<file path="src/rtl/mult_pkg.sv">
// ============================================================================
// Module : mult_pkg
// Brief  : Shared state encoding and width helpers for the sequential multiplier.
// Rev    : 1.0  initial release
// ============================================================================
`default_nettype none

package mult_pkg;

    typedef logic [1:0] state_e;

    localparam state_e IDLE = 2'd0;
    localparam state_e CALC = 2'd1;
    localparam state_e FIX  = 2'd2;
    localparam state_e DONE = 2'd3;

    // Step counter must be at least one bit wide even for the smallest legal WIDTH.
    function automatic int cnt_w(input int width);
        return (width > 1) ? $clog2(width) : 1;
    endfunction

    function automatic int product_w(input int width);
        return 2 * width;
    endfunction

endpackage

`default_nettype wire

</file>
<file path="src/rtl/mult_accum.sv">
// ============================================================================
// Module : mult_accum
// Brief  : Partial-product accumulator P with init / add / negate / hold controls.
// Rev    : 1.0  initial release
// ============================================================================
`default_nettype none

module mult_accum #(
    parameter int PW = 16
) (
    input  logic          clk,
    input  logic          rst,
    input  logic          i_init,
    input  logic          i_add,
    input  logic          i_negate,
    input  logic [PW-1:0] i_addend,
    output logic [PW-1:0] o_acc,
    output logic [PW-1:0] o_acc_next
);

    logic [PW-1:0] acc_q;
    logic [PW-1:0] acc_d;

    // Sums wrap modulo 2^PW; the full product always fits so no carry-out is kept.
    always_comb begin
        acc_d = acc_q;
        if (i_init) begin
            acc_d = '0;
        end else if (i_add) begin
            acc_d = acc_q + i_addend;
        end else if (i_negate) begin
            acc_d = -acc_q;
        end
    end

    always_ff @(posedge clk or posedge rst) begin
        if (rst) begin
            acc_q <= '0;
        end else begin
            acc_q <= acc_d;
        end
    end

    assign o_acc      = acc_q;
    assign o_acc_next = acc_d;

endmodule

`default_nettype wire

</file>
<file path="src/rtl/seq_mult_core.sv">
// ============================================================================
// Module : seq_mult_core
// Brief  : Shift-add sequential multiplier with valid/ready handshakes.
//          Optional MULT_SIGNED_EN enables two's-complement operands.
// Rev    : 1.0  initial release
// ============================================================================
`default_nettype none

module seq_mult_core
    import mult_pkg::*;
#(
    parameter  int WIDTH     = 8,
    localparam int CNT_W     = cnt_w(WIDTH),
    localparam int PRODUCT_W = product_w(WIDTH)
) (
    input  logic                 clk,
    input  logic                 rst,
    input  logic                 in_valid,
    output logic                 in_ready,
    input  logic [WIDTH-1:0]     op_a,
    input  logic [WIDTH-1:0]     op_b,
    input  logic                 op_signed,
    input  logic                 clear,
    output logic                 busy,
    output logic                 out_valid,
    input  logic                 out_ready,
    output logic [PRODUCT_W-1:0] product
);

    localparam logic [CNT_W-1:0] LAST_STEP = CNT_W'(WIDTH - 1);

    state_e                 state_q,   state_d;
    logic [CNT_W-1:0]       cnt_q,     cnt_d;
    logic [PRODUCT_W-1:0]   mcand_q,   mcand_d;
    logic [WIDTH-1:0]       mplier_q,  mplier_d;
    logic                   neg_q,     neg_d;
    logic [PRODUCT_W-1:0]   product_q, product_d;

    logic                   w_acc_init;
    logic                   w_acc_add;
    logic                   w_acc_neg;
    logic [PRODUCT_W-1:0]   w_acc;
    logic [PRODUCT_W-1:0]   w_acc_next;
    logic [WIDTH-1:0]       w_mag_a;
    logic [WIDTH-1:0]       w_mag_b;
    logic                   w_neg;

`ifdef MULT_SIGNED_EN
    // Magnitude of -2^(WIDTH-1) is representable as an unsigned WIDTH-bit value.
    assign w_mag_a = (op_signed && op_a[WIDTH-1]) ? -op_a : op_a;
    assign w_mag_b = (op_signed && op_b[WIDTH-1]) ? -op_b : op_b;
    assign w_neg   = op_signed & (op_a[WIDTH-1] ^ op_b[WIDTH-1]);
`else
    logic w_unused_signed;
    assign w_unused_signed = op_signed;
    assign w_mag_a         = op_a;
    assign w_mag_b         = op_b;
    assign w_neg           = 1'b0;
`endif

    always_comb begin
        state_d    = state_q;
        cnt_d      = cnt_q;
        mcand_d    = mcand_q;
        mplier_d   = mplier_q;
        neg_d      = neg_q;
        product_d  = product_q;
        w_acc_init = 1'b0;
        w_acc_add  = 1'b0;
        w_acc_neg  = 1'b0;
        if (clear) begin
            state_d = IDLE;
        end else begin
            case (state_q)
                IDLE: begin
                    if (in_valid) begin
                        state_d    = CALC;
                        mcand_d    = {{WIDTH{1'b0}}, w_mag_a};
                        mplier_d   = w_mag_b;
                        cnt_d      = '0;
                        neg_d      = w_neg;
                        w_acc_init = 1'b1;
                    end
                end
                CALC: begin
                    w_acc_add = mplier_q[0];
                    mcand_d   = mcand_q << 1;
                    mplier_d  = mplier_q >> 1;
                    cnt_d     = cnt_q + 1'b1;
                    if (cnt_q == LAST_STEP) begin
                        cnt_d   = '0;
                        state_d = FIX;
                    end
                end
                FIX: begin
                    w_acc_neg = neg_q;
                    product_d = w_acc_next;
                    state_d   = DONE;
                end
                DONE: begin
                    if (out_ready) begin
                        state_d = IDLE;
                    end
                end
                default: state_d = IDLE;
            endcase
        end
    end

    always_ff @(posedge clk or posedge rst) begin
        if (rst) begin
            state_q   <= IDLE;
            cnt_q     <= '0;
            mcand_q   <= '0;
            mplier_q  <= '0;
            neg_q     <= 1'b0;
            product_q <= '0;
        end else begin
            state_q   <= state_d;
            cnt_q     <= cnt_d;
            mcand_q   <= mcand_d;
            mplier_q  <= mplier_d;
            neg_q     <= neg_d;
            product_q <= product_d;
        end
    end

    mult_accum #(
        .PW (PRODUCT_W)
    ) u_accum (
        .clk        (clk),
        .rst        (rst),
        .i_init     (w_acc_init),
        .i_add      (w_acc_add),
        .i_negate   (w_acc_neg),
        .i_addend   (mcand_q),
        .o_acc      (w_acc),
        .o_acc_next (w_acc_next)
    );

    logic [PRODUCT_W-1:0] w_unused_acc;
    assign w_unused_acc = w_acc;

    assign in_ready  = (state_q == IDLE);
    assign busy      = (state_q == CALC) || (state_q == FIX);
    assign out_valid = (state_q == DONE);
    assign product   = product_q;

endmodule

`default_nettype wire
</file>
<file path="config.mk">
export PLATFORM = asap7
export DESIGN_NAME = seq_mult_core
export DESIGN_NICKNAME = d
export VERILOG_FILES = /design/src/rtl/mult_pkg.sv /design/src/rtl/mult_accum.sv /design/src/rtl/seq_mult_core.sv
export SDC_FILE = /design/constraint.sdc
export NUM_CORES = 1
export LEC_CHECK = 0
export CORE_MARGIN = 1.2
export CORE_UTILIZATION = 50
export CORNER = TC
export DETAILED_ROUTE_END_ITERATION = 16
export DONT_BUFFER_PORTS = 1
export GPL_ROUTABILITY_DRIVEN = 0
export PLACE_DENSITY_LB_ADDON = 0.2
export SLEW_MARGIN = 5
export SYNTH_ARGS = -nofsm -noshare
export SYNTH_HDL_FRONTEND = slang
export SYNTH_HIERARCHICAL = 1
export SYNTH_MINIMUM_KEEP_SIZE = 0
export SYNTH_SLANG_ARGS = --single-unit
export TNS_END_PERCENT = 10
</file>
<file path="constraint.sdc">
# times in ps, capacitances in fF
create_clock -name clk -period 585 [get_ports clk]
set_input_delay 58.5 -clock clk [delete_from_list [all_inputs] [get_ports clk]]
set_output_delay 58.5 -clock clk [all_outputs]
set_load 2 [all_outputs]
</file>
<file path="asap7_excerpts/config.mk">
# From asap7/config.mk (excerpt)
# The design's config.mk overrides what is set with ?=.
export DONT_USE_CELLS          = *x1p*_ASAP7* *xp*_ASAP7*
export DONT_USE_CELLS          += SDF* ICG*
export IO_PLACER_H             ?= M4
export IO_PLACER_V             ?= M5
export MIN_ROUTING_LAYER       ?= M2
export MIN_CLK_ROUTING_LAYER   ?= M4
export MAX_ROUTING_LAYER       ?= M7
</file>
<file path="asap7_excerpts/tech.lef">
# From asap7/lef/asap7_tech_1x_201209.lef (excerpt)
LAYER M1
  TYPE ROUTING ;
  DIRECTION VERTICAL ;
  PITCH 0.036 ;
  WIDTH 0.018 ;
END M1
LAYER M2
  TYPE ROUTING ;
  DIRECTION HORIZONTAL ;
  WIDTH 0.018 ;
  PITCH 0.045 0.036 ;
END M2
LAYER M3
  TYPE ROUTING ;
  DIRECTION VERTICAL ;
  PITCH 0.036 ;
  WIDTH 0.018 ;
END M3
LAYER M4
  TYPE ROUTING ;
  DIRECTION HORIZONTAL ;
  PITCH 0.048 ;
  WIDTH 0.024 ;
END M4
LAYER M5
  TYPE ROUTING ;
  DIRECTION VERTICAL ;
  PITCH 0.048 ;
  WIDTH 0.024 ;
END M5
LAYER M6
  TYPE ROUTING ;
  DIRECTION HORIZONTAL ;
  PITCH 0.064 ;
  WIDTH 0.032 ;
END M6
LAYER M7
  TYPE ROUTING ;
  DIRECTION VERTICAL ;
  PITCH 0.064 ;
  WIDTH 0.032 ;
  TYPE ROUTING ;
  DIRECTION VERTICAL ;
END M7
# From asap7/lef/asap7sc7p5t_28_R_1x_220121a.lef (excerpt)
SITE asap7sc7p5t
  CLASS CORE ;
  SIZE 0.054 BY 0.270 ;
END asap7sc7p5t
</file>
<file path="asap7_excerpts/setRC.tcl">
# From asap7/setRC.tcl (excerpt)
# Resistance in kohm and capacitance in fF, per um of wire. Final timing uses extracted values instead.
set_layer_rc -layer M2 -resistance 4.62311E-02 -capacitance 1.84542E-01
set_layer_rc -layer M3 -resistance 3.63251E-02 -capacitance 1.53955E-01
set_layer_rc -layer M4 -resistance 2.03083E-02 -capacitance 1.89434E-01
set_layer_rc -layer M5 -resistance 1.93005E-02 -capacitance 1.71593E-01
set_layer_rc -layer M6 -resistance 1.18619E-02 -capacitance 1.76146E-01
set_layer_rc -layer M7 -resistance 1.25311E-02 -capacitance 1.47030E-01
set_wire_rc -signal -resistance 3.23151E-02 -capacitance 1.73323E-01
set_wire_rc -clock -resistance 5.13971E-02 -capacitance 1.44549E-01
</file>
<file path="asap7_excerpts/cells.lib">
/* Excerpt of the cell library that the flow read, with its values unchanged. It holds, for a
   selection of cell families, the type with the most instances after synthesis of run 1. Some cells
   of the worst setup path after synthesis of run 1 are included. Some of that path's arcs have
   their delay table, with only the index points near the path's slews and loads. Where several
   tables fit an arc's edges, the slowest sets its delay; tables that set no delay on this path are
   left out. Further tables are examples, with their first few index points only. Units and nominal
   conditions, the same in each file, are given once. Other cells, attributes and tables are
   omitted. */
/* asap7/lib/NLDM/asap7sc7p5t_AO_RVT_TT_nldm_211120.lib.gz */
library (asap7sc7p5t_AO_RVT_TT_nldm_211120) {
  delay_model : table_lookup;
  capacitive_load_unit (1,ff);
  leakage_power_unit : "1pW";
  time_unit : "1ps";
  voltage_unit : "1V";
  nom_temperature : 25;
  nom_voltage : 0.7;
  operating_conditions (PVT_0P7V_25C) {
    process : 1;
    temperature : 25;
    voltage : 0.7;
  }
  lu_table_template (delay_template_7x7_x1) {
    variable_1 : input_net_transition;
    variable_2 : total_output_net_capacitance;
  }
  cell (AO32x1_ASAP7_75t_R) {
    area : 0.11664;
    pin (Y) {
      direction : output;
      function : "(A1 * A2 * A3) + (B1 * B2)";
      timing () {
        related_pin : "A2";
        timing_sense : positive_unate;
        timing_type : combinational;
        when : "(A1 * A3 * B1 * !B2)";
        cell_fall (delay_template_7x7_x1) {
          index_1 ("10, 20");
          index_2 ("2.88, 5.76, 11.52");
          values ( \
            "38.382, 48.4406, 67.4479", \
            "40.9667, 51.0312, 70.0348" \
          );
        }
      }
    }
    pin (A1) {
      direction : input;
      capacitance : 0.502399;
    }
    pin (A2) {
      direction : input;
      capacitance : 0.416872;
    }
    pin (A3) {
      direction : input;
      capacitance : 0.465327;
    }
    pin (B1) {
      direction : input;
      capacitance : 0.443051;
    }
    pin (B2) {
      direction : input;
      capacitance : 0.401133;
    }
  }
}
/* asap7/lib/NLDM/asap7sc7p5t_INVBUF_RVT_TT_nldm_220122.lib.gz */
library (asap7sc7p5t_INVBUF_RVT_TT_nldm_211120) {
  cell (INVx1_ASAP7_75t_R) {
    area : 0.04374;
    leakage_power () {
      value : 51.1588;
    }
    pin (Y) {
      direction : output;
      function : "!A";
    }
    pin (A) {
      direction : input;
      capacitance : 0.619928;
    }
  }
}
/* asap7/lib/NLDM/asap7sc7p5t_OA_RVT_TT_nldm_211120.lib.gz */
library (asap7sc7p5t_OA_RVT_TT_nldm_211120) {
  lu_table_template (delay_template_7x7_x1) {
    variable_1 : input_net_transition;
    variable_2 : total_output_net_capacitance;
  }
  cell (OA21x2_ASAP7_75t_R) {
    area : 0.10206;
    pin (Y) {
      direction : output;
      function : "(A1 * B) + (A2 * B)";
      timing () {
        related_pin : "A1";
        timing_sense : positive_unate;
        timing_type : combinational;
        cell_rise (delay_template_7x7_x1) {
          index_1 ("5, 10, 20, 40");
          index_2 ("1.44, 2.88");
          values ( \
            "21.0349, 24.7127", \
            "22.5516, 26.2269", \
            "25.8528, 29.4723", \
            "31.4207, 35.1185" \
          );
        }
      }
    }
    pin (A1) {
      direction : input;
      capacitance : 0.554684;
    }
    pin (A2) {
      direction : input;
      capacitance : 0.584891;
    }
    pin (B) {
      direction : input;
      capacitance : 0.572654;
    }
  }
}
/* asap7/lib/NLDM/asap7sc7p5t_SEQ_RVT_TT_nldm_220123.lib */
library (asap7sc7p5t_SEQ_RVT_TT_nldm_220123) {
  power_lut_template (passive_power_template_7x1) {
    variable_1 : input_transition_time;
  }
  cell (DFFASRHQNx1_ASAP7_75t_R) {
    area : 0.37908;
    leakage_power () {
      value : 288.555;
    }
    pin (QN) {
      direction : output;
      function : "IQN";
    }
    pin (CLK) {
      direction : input;
      capacitance : 0.462899;
      internal_power () {
        when : "(!D * !RESETN * !SETN * !QN)";
        rise_power (passive_power_template_7x1) {
          index_1 ("5, 10, 20");
          values ( \
            "0.267014, 0.264108, 0.259228" \
          );
        }
      }
    }
    pin (D) {
      direction : input;
      capacitance : 0.561679;
    }
    pin (RESETN) {
      direction : input;
      capacitance : 0.73979;
    }
    pin (SETN) {
      direction : input;
      capacitance : 1.07945;
    }
    ff (IQN,IQNN) {
      clear : "!SETN";
      clocked_on : "CLK";
      next_state : "!D";
      preset : "!RESETN";
    }
  }
}
/* asap7/lib/NLDM/asap7sc7p5t_SIMPLE_RVT_TT_nldm_211120.lib.gz */
library (asap7sc7p5t_SIMPLE_RVT_TT_nldm_211120) {
  lu_table_template (delay_template_7x7_x1) {
    variable_1 : input_net_transition;
    variable_2 : total_output_net_capacitance;
  }
  cell (AND2x2_ASAP7_75t_R) {
    area : 0.08748;
    leakage_power () {
      value : 149.786;
    }
    pin (Y) {
      direction : output;
      function : "(A * B)";
      timing () {
        related_pin : "A";
        timing_sense : positive_unate;
        timing_type : combinational;
        cell_fall (delay_template_7x7_x1) {
          index_1 ("5, 10, 20");
          index_2 ("1.44, 2.88");
          values ( \
            "19.9919, 23.1239", \
            "21.725, 24.9537", \
            "25.4196, 28.5315" \
          );
        }
      }
    }
    pin (A) {
      direction : input;
      capacitance : 0.483326;
    }
    pin (B) {
      direction : input;
      capacitance : 0.526322;
    }
  }
  cell (FAx1_ASAP7_75t_R) {
    area : 0.20412;
    pin (CON) {
      direction : output;
      function : "(!A * !B) + (!A * !CI) + (!B * !CI)";
      timing () {
        related_pin : "CI";
        timing_sense : negative_unate;
        timing_type : combinational;
        when : "(!A * B)";
        cell_rise (delay_template_7x7_x1) {
          index_1 ("10, 20, 40");
          index_2 ("1.44, 2.88");
          values ( \
            "25.8776, 37.3081", \
            "28.9828, 40.3977", \
            "35.5839, 47.0042" \
          );
        }
      }
    }
    pin (SN) {
      direction : output;
      function : "(A * B * !CI) + (A * !B * CI) + (!A * B * CI) + (!A * !B * !CI)";
    }
    pin (A) {
      direction : input;
      capacitance : 1.82696;
    }
    pin (B) {
      direction : input;
      capacitance : 1.99671;
    }
    pin (CI) {
      direction : input;
      capacitance : 1.49446;
    }
  }
  cell (XNOR2x2_ASAP7_75t_R) {
    area : 0.16038;
    pin (Y) {
      direction : output;
      function : "(A * B) + (!A * !B)";
      timing () {
        related_pin : "B";
        timing_sense : negative_unate;
        timing_type : combinational;
        when : "!A";
        cell_rise (delay_template_7x7_x1) {
          index_1 ("10, 20");
          index_2 ("1.44, 2.88, 5.76");
          values ( \
            "29.7374, 33.0178, 39.0257", \
            "32.7222, 36.0274, 42.0367" \
          );
        }
      }
    }
    pin (A) {
      direction : input;
      capacitance : 0.972655;
    }
    pin (B) {
      direction : input;
      capacitance : 0.940348;
    }
  }
}
</file>
The excerpt's cells in the synthesized netlist of run 1:

Instances and area
* INVx1: number 71, area of all instances 3.106 um^2
* DFFASRHQNx1: number 61, area of all instances 23.124 um^2
* AND2x2: number 35, area of all instances 3.062 um^2
* XNOR2x2: number 29, area of all instances 4.651 um^2
* OA21x2: number 23, area of all instances 2.347 um^2
* AO32x1: number 2, area of all instances 0.233 um^2
* FAx1: number 1, area of all instances 0.204 um^2
* other types (35): number 234, area of all instances 25.034 um^2
* all cells: number 456, area of all instances 61.761 um^2

Slew, load and delay along the worst setup path after synthesis of run 1:

Ideal clock, no wire load.

* kind: register -> register
* clock arrival at the launching flip-flop: 0.0 ps

Arc by arc
* DFFASRHQNx1: pins CLK to QN, edges rise to rise, input transition 0.0 ps, fanout 6, load capacitance 5.04 fF, cell delay 73.9 ps, output arrival 73.9 ps
* INVx3: pins A to Y, edges rise to fall, input transition 57.3 ps, fanout 4, load capacitance 2.13 fF, cell delay 14.3 ps, output arrival 88.2 ps
* AND2x2: pins A to Y, edges fall to fall, input transition 16.3 ps, fanout 1, load capacitance 1.49 fF, cell delay 24.2 ps, output arrival 112.3 ps
* FAx1: pins CI to CON, edges fall to rise, input transition 10.2 ps, fanout 2, load capacitance 1.59 fF, cell delay 27.1 ps, output arrival 139.5 ps
* INVx1: pins A to Y, edges rise to fall, input transition 49.1 ps, fanout 1, load capacitance 1.13 fF, cell delay 17.0 ps, output arrival 156.5 ps
* MAJx2: pins B to Y, edges fall to fall, input transition 18.8 ps, fanout 2, load capacitance 1.81 fF, cell delay 33.5 ps, output arrival 189.9 ps
* AO211x2: pins A2 to Y, edges fall to fall, input transition 13.5 ps, fanout 2, load capacitance 1.40 fF, cell delay 25.9 ps, output arrival 215.9 ps
* AO32x1: pins A2 to Y, edges fall to fall, input transition 10.6 ps, fanout 5, load capacitance 3.76 fF, cell delay 41.6 ps, output arrival 257.5 ps
* AO21x1: pins A2 to Y, edges fall to fall, input transition 31.4 ps, fanout 2, load capacitance 1.36 fF, cell delay 28.9 ps, output arrival 286.4 ps
* AO221x1: pins B2 to Y, edges fall to fall, input transition 14.4 ps, fanout 1, load capacitance 0.84 fF, cell delay 30.6 ps, output arrival 316.9 ps
* XNOR2x2: pins B to Y, edges fall to rise, input transition 13.1 ps, fanout 1, load capacitance 0.53 fF, cell delay 28.6 ps, output arrival 345.5 ps
* AND2x2: pins B to Y, edges rise to rise, input transition 8.9 ps, fanout 2, load capacitance 1.11 fF, cell delay 19.9 ps, output arrival 365.4 ps
* OA21x2: pins A1 to Y, edges rise to rise, input transition 10.7 ps, fanout 1, load capacitance 0.56 fF, cell delay 20.5 ps, output arrival 385.9 ps

* data arrival time: 385.9 ps
* data required time: 566.2 ps
* setup slack: 180.3 ps

==> impl_metrics.yaml, run 1 <==
floorplan:
  die_h_um: 13.51
  dieArea_um2: 182.6
  fp-row-count: 40
  pin_count: 41
  die_w_um: 13.51
  core_area_um2: 119.6
  start_util_pct: 51.66
job:
  maxCapViolations: 0
timing:
  hold_viol: 0
  worstMarginPinSlew_ps: 209.1
  rsz0062_at_grt: "no"
  setup_viol: 0
  max_slew_margin_pct: 34.65
  finalCritPeriodShare_pct: 83.13
  tns_ps: 0
  min_period_ps: 486.3
  report.final.slew_viol_count: 0
  clock.fmax_mhz: 2056
  fin_worst_skew_ps: 3.925
synthesis:
  yosysWarnings: 33
  ys_seq_area_share_pct: 37.44
  yosysTopAreaCell: "DFFASRHQNx1"
  ys_ff_latch: 61
  ys_top_cells_by_area: "DFFASRHQNx1, XNOR2x2, INVx1"
  syn_avg_cell_area_um2: 0.1354
  synth_area_um2: 61.76
  synthFlopType: "DFFASRHQNx1"
  synthDominantCellAreaShare_pct: 37.44
  synth-async-reset-ratio_pct: 100.0
  synthDistinctLibCells: 42
  syn_inst: 456
setup_path:
  critPathMaxStageDelay_ps: 91
  end_kind: "flop"
  cp-startpoint: "state_q[1]"
  cp_num_buf_inv: 2
  worstReg2RegStart: "state_q[1]"
  crit_type: "reg -> reg"
  rrSetupSlack_ps: 99
  r2r-end: "product[14]"
  cp-start-kind: "flop"
  critical_path.cell_chain: "INVx3 > OR3x1 > NOR2x1 > INVx1 > OR2x2 > AO21x1 > AOI211x1 > AOI221x1 > XNOR2x2 > AND2x2 > OA21x2"
  cp_num_cells: 11
  crit_family: "simple AND/OR/NAND/NOR gates"
  endpoint: "product[14]"
  worstRegToRegCells: 11
  arrival_ps: 532
  required_ps: 631
  critPathSlowestCell: "DFFASRHQNx1"
  path_max_fanout: 17
pwr:
  p_per_area_nw_per_um2: 10120
  ir_worst_vdd_mv: 4.766
  clkPwrFrac_pct: 12.9
  seq_power_share_pct: 33.6
  p_sw_share_pct: 39.00
  combPwrFrac_pct: 53.5
  switching_power_w: 0.0002651
  internal_power_w: 0.0004145
  static-leakage-power_nw: 43.15
cts:
  clk_latency_ps: 63
  cts_buffers: 9
  cts_tree: "done"
  cts-root-buf: "BUFx4"
  clock_sinks: 61
  htreeDepth: 3
  clock_path_buffers: 2
  cts_setup_buffers: 0
  path_clk_slew_ps: 21
  cts_hold_buffers: 3
  cts_resized: 0
layout:
  drive_gt1_share_pct: 32.95
  syn_to_final_growth_pct: 8.711
  final_common_cell: "INVx1"
  diodes: 0
  nets: 540
  layout_common_cells: "INVx1, DFFASRHQNx1, TIEHIx1"
  post-route-cell-area_um2: 67.14
route:
  wl_m4_um: 81
  dr.pass1.iters: 4
  drt-total-wl_um: 1118
  routed_via_density: 6.980
  drt_iter0_drc: 89
  wl_m3_um: 592
  ant_nets: 0
  wl_per_cell_um: 1.857
  num_vias: 4202
  m2_length_um: 409
  drc: 0
worst_hold_path:
  worstHoldPathType: "in -> reg"
  min_from: "out_ready"
place:
  portBuffers: 0
  dpl_cell_area_um2: 65.33
  place_hpwl_um: 832.8
run_status:
  status: "completed"
grt:
  grt_max_degree: 46
  gr-total-overflow: 0
  gr-usage-all-layers_pct: 7.847
  grt_pass1_vias: 3998
  grt_pass1_wl_um: 1848
[cell type report]
| cell class | count | area (um2) |
|---|---|---|
| sequential | 61 | 23.12 |
| tie | 67 | 2.931 |
| inverter | 81 | 3.776 |
| timing repair buffer | 6 | 0.4811 |
| fill | 654 | 52.42 |
| multi-input combinational | 291 | 32.91 |
| clock buffer | 11 | 1.166 |
| clock inverter | 5 | 0.4228 |
| tap | 80 | 2.333 |
[cell usage after synthesis (all sizes together) (3+ instances only)]
cell,number
OA21,23
MAJ,6
AND3,15
BUF,20
AO22,9
NAND2,24
AND2,35
INV,81
OA211,23
AOI211,6
XNOR2,29
NOR2,5
AO211,3
AND5,5
OR3,23
OR2,11
AO21,22
AO221,5
XOR2,4
DFFASRHQN,61
OAI21,3
AOI21,18
OAI22,8
[cell families after synthesis]
logic type               count (synthesis)  synth area share, %
AO/OA/AOI/OAI                          127                25.05
AND/OR/NAND/NOR                        124                18.06
buffers and inverters                  101                9.065
flip-flops                              61                37.44
XOR/XNOR                                33                8.569
adder cells (fa/ha/maj)                  7                1.605
other                                    3               0.2125
[per-layer routing]
layer | part of all wire (%) | up-vias | GRT usage (%)
M1 | - | 1589 | -
M2 | 37 | 2414 | 16.58
M3 | 53 | 162 | 16.26
M4 | 7.2 | 37 | 2.493
M5 | 3.1 | 0 | 3.016
M6 | 0 | 0 | 0
M7 | 0 | - | 0
[state kept, by name (all words and copies together), names as in the netlist]
signal	cells
mcand_q	16
product	16
u_accum/o_acc	16
state_q	2
mplier_q	8
cnt_q	3
[power groups by stage]
stage	Combinational, W	Sequential [W]	Clock [W]
floorplan	0.000340	0.000222	0
global placement	0.000360	0.000231	0
detailed placement	0.000363	0.000232	0
CTS	0.000364	0.000229	0.0000893
global route	0.000383	0.000232	0.0000938
finish	0.000363	0.000228	0.0000878
[how the worst min path moves through the flow]
stage                  endpoint  slack (ps)  depth (start not counted)
finish               state_q[1]           6                          2
global route         state_q[1]           4                          2
CTS                  state_q[1]           5                          2
detailed placement  mplier_q[1]          57                          1
global placement    mplier_q[1]          57                          1
floorplan           mcand_q[15]          55                          1
[metrics by stage]
step                      total power [W]  worst slack, ps  util, %  instances  hold slack (ps)
final                           0.0006796            98.70    56.16        602            6.470
after floorplan                 0.0005621            180.3        -        520            54.98
after detailed placement        0.0005948            105.2    54.65        583            57.38
after CTS                       0.0006821            101.1    56.16        602            4.779
after global routing            0.0007089            84.64    56.16        602            4.099
after global placement          0.0005918            109.2    54.65        583            56.52
Note: power is estimated with default switching activity, not from simulation.
==> run 2, diff against run 1 <==
- ABC_AREA: not set -> 1
- clock period: 585 -> 390 ps (I/O delays scaled with it)
==> impl_metrics.yaml, run 2 <==
synthesis:
  yosysWarnings: 33
  synth-async-reset-ratio_pct: 100.0
  synth-simple-area-share_pct: 22.01
  ys_seq_area_share_pct: 34.56
  synthDistinctLibCells: 35
  synth_comb_area_leader: "compound AO/OA/AOI/OAI gates"
  synth_compound_area_share_pct: 28.74
  synth_area_um2: 66.91
  syn_avg_cell_area_um2: 0.1262
  yosysTopAreaCell: "DFFASRHQNx1"
  syn_inst: 530
  synthFlopType: "DFFASRHQNx1"
  yosysMostFrequentCell: "INVx1"
  ys_ff_latch: 61
  synthDominantCellAreaShare_pct: 34.56
  synthXorXnorAreaFrac_pct: 4.794
  ys_top_cells_by_area: "DFFASRHQNx1, AOI21x1, NOR2x1"
  ys_top_cells_by_count: "INVx1, NOR2x1, DFFASRHQNx1, AOI21x1, NAND2x1"
  synth_fa_ha_area_share_pct: 0.3051
cts:
  clk_latency_ps: 62
  clock_path_buffers: 2
  cts_resized: 0
  cts_buffers: 9
  path_clk_slew_ps: 21
  cts-root-buf: "BUFx4"
  cts_tree: "done"
  htreeDepth: 3
  clock_sinks: 61
place:
  dpl.cell_count: 665
  place_hpwl_um: 947.3
  portBuffers: 0
floorplan:
  dieArea_um2: 195.1
  start_util_pct: 51.30
  die_h_um: 13.97
  pin_count: 41
  die_w_um: 13.97
  core_area_um2: 130.4
  fp-row-count: 42
setup_path:
  r2r-end: "product[12]"
  critPathSlowestCell: "DFFASRHQNx1"
  critPathMaxStageDelay_ps: 77
  critical_path.cell_chain: "INVx1 > NAND2x1 > INVx1 > FAx1 > AOI21x1 > OAI21x1 > NOR3x1 > OA21x2 > OAI21x1 > AOI21x1 > AO21x1"
  cp-start-kind: "flop"
  crit_family: "compound AO/OA/AOI/OAI gates"
  worstReg2RegStart: "u_accum/o_acc[0]"
  rrSetupSlack_ps: 35
  end_kind: "flop"
  path_max_fanout: 5
  cp_num_cells: 11
  required_ps: 448
  worstRegToRegCells: 11
  crit_type: "reg -> reg"
  arrival_ps: 413
  cp_num_buf_inv: 2
layout:
  stdcell_count: 703
  drive_gt1_share_pct: 18.26
  syn_to_final_growth_pct: 11.00
  diodes: 0
  fill_cells: 757
  layout_common_cells: "INVx1, NOR2x1, DFFASRHQNx1, TIEHIx1, AOI21x1"
  nets: 637
pwr:
  ir_worst_vdd_mv: 5.911
  static-leakage-power_nw: 46.96
  p_per_area_nw_per_um2: 14890
run_status:
  status: "completed"
timing:
  rsz0062_at_grt: "no"
  worstMarginPinSlew_ps: 207.7
  max_slew_margin_pct: 35.09
  report.final.slew_viol_count: 0
  clock.fmax_mhz: 2818
  fin_worst_skew_ps: 3.484
  hold_viol: 0
  tns_ps: 0
  finalCritPeriodShare_pct: 90.99
  min_period_ps: 354.9
  setup_viol: 0
route:
  wl_per_cell_um: 1.693
  ant_nets: 0
  drt-total-wl_um: 1190
  dr.pass1.iters: 3
  routed_via_density: 6.499
  drt_iter0_drc: 72
  drc: 0
  num_vias: 4569
grt:
  gr-usage-all-layers_pct: 7.886
  gr-total-overflow: 0
  grt_max_degree: 46
  grt_pass1_vias: 4351
  grt_pass1_wl_um: 1999
job:
  maxCapViolations: 0
worst_hold_path:
  min_from: "op_b[7]"
  worstHoldPathType: "in -> reg"
  whs_endpoint: "mplier_q[7]"
  worstHoldPathCells: 4
-- run 2: cell types whose count changed after synthesis, moves of 9 or more --
| cell | before | now |
|---|---|---|
| AND3x1 | 15 | 4 |
| AO21x1 | 20 | 50 |
| AO22x1 | 9 | 0 |
| OR3x1 | 23 | 4 |
| OA211x2 | 23 | 2 |
| INVx2 | 5 | 15 |
| OA21x2 | 23 | 12 |
| NOR2x1 | 5 | 76 |
| OAI21x1 | 3 | 34 |
| AND2x2 | 35 | 2 |
| NAND2x1 | 24 | 51 |
| XNOR2x2 | 29 | 3 |
| AOI21x1 | 18 | 59 |
| XOR2x2 | 4 | 17 |
-- run 2: worst max-delay path by stage --
stage / startpoint / end / slack, ps
final: u_accum/o_acc[0] / product[12] / 35
after global placement: u_accum/o_acc[0] / product[12] / 46
after global routing: u_accum/o_acc[0] / product[12] / 18
after detailed placement: u_accum/o_acc[0] / product[12] / 39
after CTS: u_accum/o_acc[0] / product[12] / 35
after floorplan: state_q[1] / product[4] / 60
-- run 2: per-layer routing --
metal,vias to the layer above,global-route usage [%],wire length (um)
M3,162,17.07,644
M2,2584,16.27,438
M4,38,2.360,69
M6,0,0,0
M5,0,2.530,38
M1,1785,-,-
M7,-,0,0
-- run 2: area by class of cell --
cell class | instances | area (um2) | area share (%)
clock inverters | 5 | 0.4082 | 0.5497
inverters | 95 | 4.476 | 6.027
multi-input cells | 351 | 37.37 | 50.31
repair buffers | 30 | 2.362 | 3.180
tie cells | 66 | 2.887 | 3.887
well taps | 84 | 2.449 | 3.298
flip-flops and latches | 61 | 23.12 | 31.13
clock buffers | 11 | 1.196 | 1.610
-- run 2: cell families after synthesis --
| family | after synthesis |
|---|---|
| other | 3 |
| and+or+nand+nor | 156 |
| AOI/OAI and AO/OA | 174 |
| adders and majority gates | 1 |
| xor gates and xnor gates | 20 |
| DFF | 61 |
| buffers and inverters | 115 |
-- run 2: what timing repair did --
item	4_1_cts	5_1_grt
setup buffers	0	0
hold endpoints to repair	40	0
hold buffers	22	0
-- run 2: where the power goes --
group / internal (W) / leakage [nW] / switching (W)
sequential: 0.000259 / 10.4 / 0.0000761
clock: 0.0000601 / 1.91 / 0.0000723
combinational: 0.000250 / 34.7 / 0.000389
total: 0.000568 / 47.0 / 0.000537
-- run 2: through the flow --
step / power, W / hold WS (ps) / util (%) / worst slack, ps / instance area (um2)
2_1_floorplan: 0.0009235 / 41.72 / - / 59.51 / 69.66
3_3_place_gp: 0.0009647 / 35.61 / 54.48 / 45.91 / 71.06
3_5_place_dp: 0.0009734 / 35.83 / 54.48 / 39.13 / 71.06
4_1_cts: 0.001109 / 2.325 / 56.94 / 35.27 / 74.27
5_1_grt: 0.001155 / 0.9477 / 56.94 / 18.37 / 74.27
6_report: 0.001106 / 5.342 / 56.94 / 35.13 / 74.27
-- run 2: tightest hold or removal path: cells and delay by family --
kind	cells	cell delay [ps]
buf+inv	3	37
compound gates	1	7
==> run 3, diff against run 2 <==
- SYNTH_HIERARCHICAL: 1 -> not set
- SYNTH_MINIMUM_KEEP_SIZE: 0 -> not set
==> impl_metrics.yaml, run 3 <==
timing:
  hold_slack_ps: 2.709
  finalCritPeriodShare_pct: 92.80
  min_period_ps: 361.9
  fin_ws_ps: 28.08
  hold_viol: 0
  report.final.slew_viol_count: 0
  max_slew_margin_pct: 43.54
  clock.fmax_mhz: 2763
  tns_ps: 0
  setup_viol: 0
  rsz0062_at_grt: "no"
  worstMarginPinSlew_ps: 180.7
  fin_worst_skew_ps: 4.829
synthesis:
  syn_inst: 463
  yosysMostFrequentCell: "INVx1"
  synthDistinctLibCells: 36
  ys_ff_latch: 61
  synth_area_um2: 60.55
  synth_fa_ha_area_share_pct: 0.3371
  ys_seq_area_share_pct: 38.19
  syn_avg_cell_area_um2: 0.1308
  synth-simple-area-share_pct: 20.68
  ys_top_cells_by_count: "INVx1, DFFASRHQNx1, NAND2x1, NOR2x1, OAI21x1"
  yosysWarnings: 1
  synth-async-reset-ratio_pct: 100.0
  synth_comb_area_leader: "compound AO/OA/AOI/OAI gates"
  synthFlopType: "DFFASRHQNx1"
  synthDominantCellAreaShare_pct: 38.19
  yosysTopAreaCell: "DFFASRHQNx1"
  ys_top_cells_by_area: "DFFASRHQNx1, OAI21x1, NAND2x1"
  synthXorXnorAreaFrac_pct: 6.453
  synth_compound_area_share_pct: 25.36
pwr:
  static-leakage-power_nw: 43.58
  p_per_area_nw_per_um2: 17630
  p_total_w: 0.001183
  ir_worst_vdd_mv: 7.159
setup_path:
  crit_family: "buffers and inverters"
  critPathMaxStageDelay_ps: 84
  path_max_fanout: 21
  cp_num_buf_inv: 3
  crit_type: "reg -> out"
  critPathSlowestCell: "DFFASRHQNx1"
  critical_path.cell_chain: "INVx3 > NOR2x2 > BUFx3 > INVx1 > NAND2x1"
  cp-start-kind: "flop"
  arrival_ps: 323
  required_ps: 351
  end_kind: "output port"
cts:
  cts_buffers: 9
  cts_setup_buffers: 0
  htreeDepth: 3
  cts_hold_buffers: 6
  cts_resized: 0
  cts_tree: "done"
  clock_path_buffers: 2
  cts-root-buf: "BUFx4"
  clock_sinks: 61
  clk_latency_ps: 61
  path_clk_slew_ps: 21
grt:
  gr-usage-all-layers_pct: 7.230
  grt_pass1_wl_um: 1699
  grt_pass1_vias: 3654
  gr-total-overflow: 0
  grt_max_degree: 39
layout:
  nets: 557
  final_util_pct: 56.66
  final_common_cell: "INVx1"
  layout_common_cells: "INVx1, DFFASRHQNx1, TIEHIx1"
  diodes: 0
  syn_to_final_growth_pct: 10.79
  drive_gt1_share_pct: 19.37
place:
  place_hpwl_um: 781.4
  portBuffers: 0
  place_ws_ps: 68.13
floorplan:
  start_util_pct: 51.15
  die_w_um: 13.40
  core_area_um2: 118.4
  fp-row-count: 40
  die_h_um: 13.40
  dieArea_um2: 179.7
  pin_count: 41
run_status:
  status: "completed"
route:
  drt-total-wl_um: 1004
  drc: 0
  routed_via_density: 6.295
  drt_iter0_drc: 94
  dr.pass1.iters: 2
  wl_per_cell_um: 1.627
  num_vias: 3884
  ant_nets: 0
job:
  maxCapViolations: 0
worst_hold_path:
  worstHoldPathType: "in -> reg"
-- run 3: cell count changes in the layout (fill, tap and decap cells not counted), sizes merged, moves of 9 or more --
cell and change:
AND2 +10, AO21 -14, AOI21 -30, BUF -9
INV -16, NOR2 -22, OAI22 -10
-- run 3: worst reg2reg max path, stage delays in order, from the launching register on --
cell	delay (ps)
DFFASRHQNx1	84
INVx3	22
NOR2x2	15
BUFx3	43
INVx1	57
NAND2x1	42
AND3x1	30
AO21x1	17
-- run 3: path summary, 6_finish.rpt --
check	start	to	slack (ps)	cells after the start
max in group asynchronous	rst	product[12]	251	3
max reg2reg	state_q[1]	state_q[1]	67	7
min in group asynchronous	rst	mplier_q[3]	9	2
min reg2reg	cnt_q[1]	cnt_q[1]	58	1
max	state_q[1]	busy	28	5
min	op_a[6]	mcand_q[6]	3	3
-- run 3: logic make-up after synthesis --
logic type	count (synthesis)
AO/OA/AOI/OAI	140
adder cells (fa/ha/maj)	1
AND/OR/NAND/NOR	134
buffers and inverters	102
other	1
flip-flops	61
XOR/XNOR	24
-- run 3: report_power, final --
part	total, W	switching, W	leakage (nW)	internal [W]
combinational	0.000658	0.000378	31.3	0.000280
sequential	0.000381	0.0000965	10.0	0.000284
clock	0.000145	0.0000624	2.23	0.0000822
total	0.00118	0.000536	43.6	0.000646
-- run 3: metrics by stage --
step / instance area, um2 / cells
final: 67.08 / 617
after global routing: 67.08 / 617
after CTS: 66.65 / 611
after detailed placement: 64.46 / 591
after global placement: 64.46 / 591
after floorplan: 63.18 / 523
-- run 3: per-layer routing --
| layer | global-route usage (%) | routed length, um |
|---|---|---|
| M2 | 16.08 | 387 |
| M3 | 14.62 | 509 |
| M4 | 2.407 | 70 |
| M5 | 2.228 | 36 |
| M6 | 0 | 0 |
| M7 | 0 | 0 |
-- run 3: layout make-up --
| cell class | count | area, um2 |
|---|---|---|
| fillers | 667 | 51.31 |
| multi-input cells | 299 | 31.99 |
| inverters | 84 | 3.762 |
| flip-flops and latches | 61 | 23.12 |
| repair buffers | 18 | 1.458 |
| clock buffers | 14 | 1.750 |
| tie cells | 61 | 2.668 |
| well taps | 80 | 2.333 |
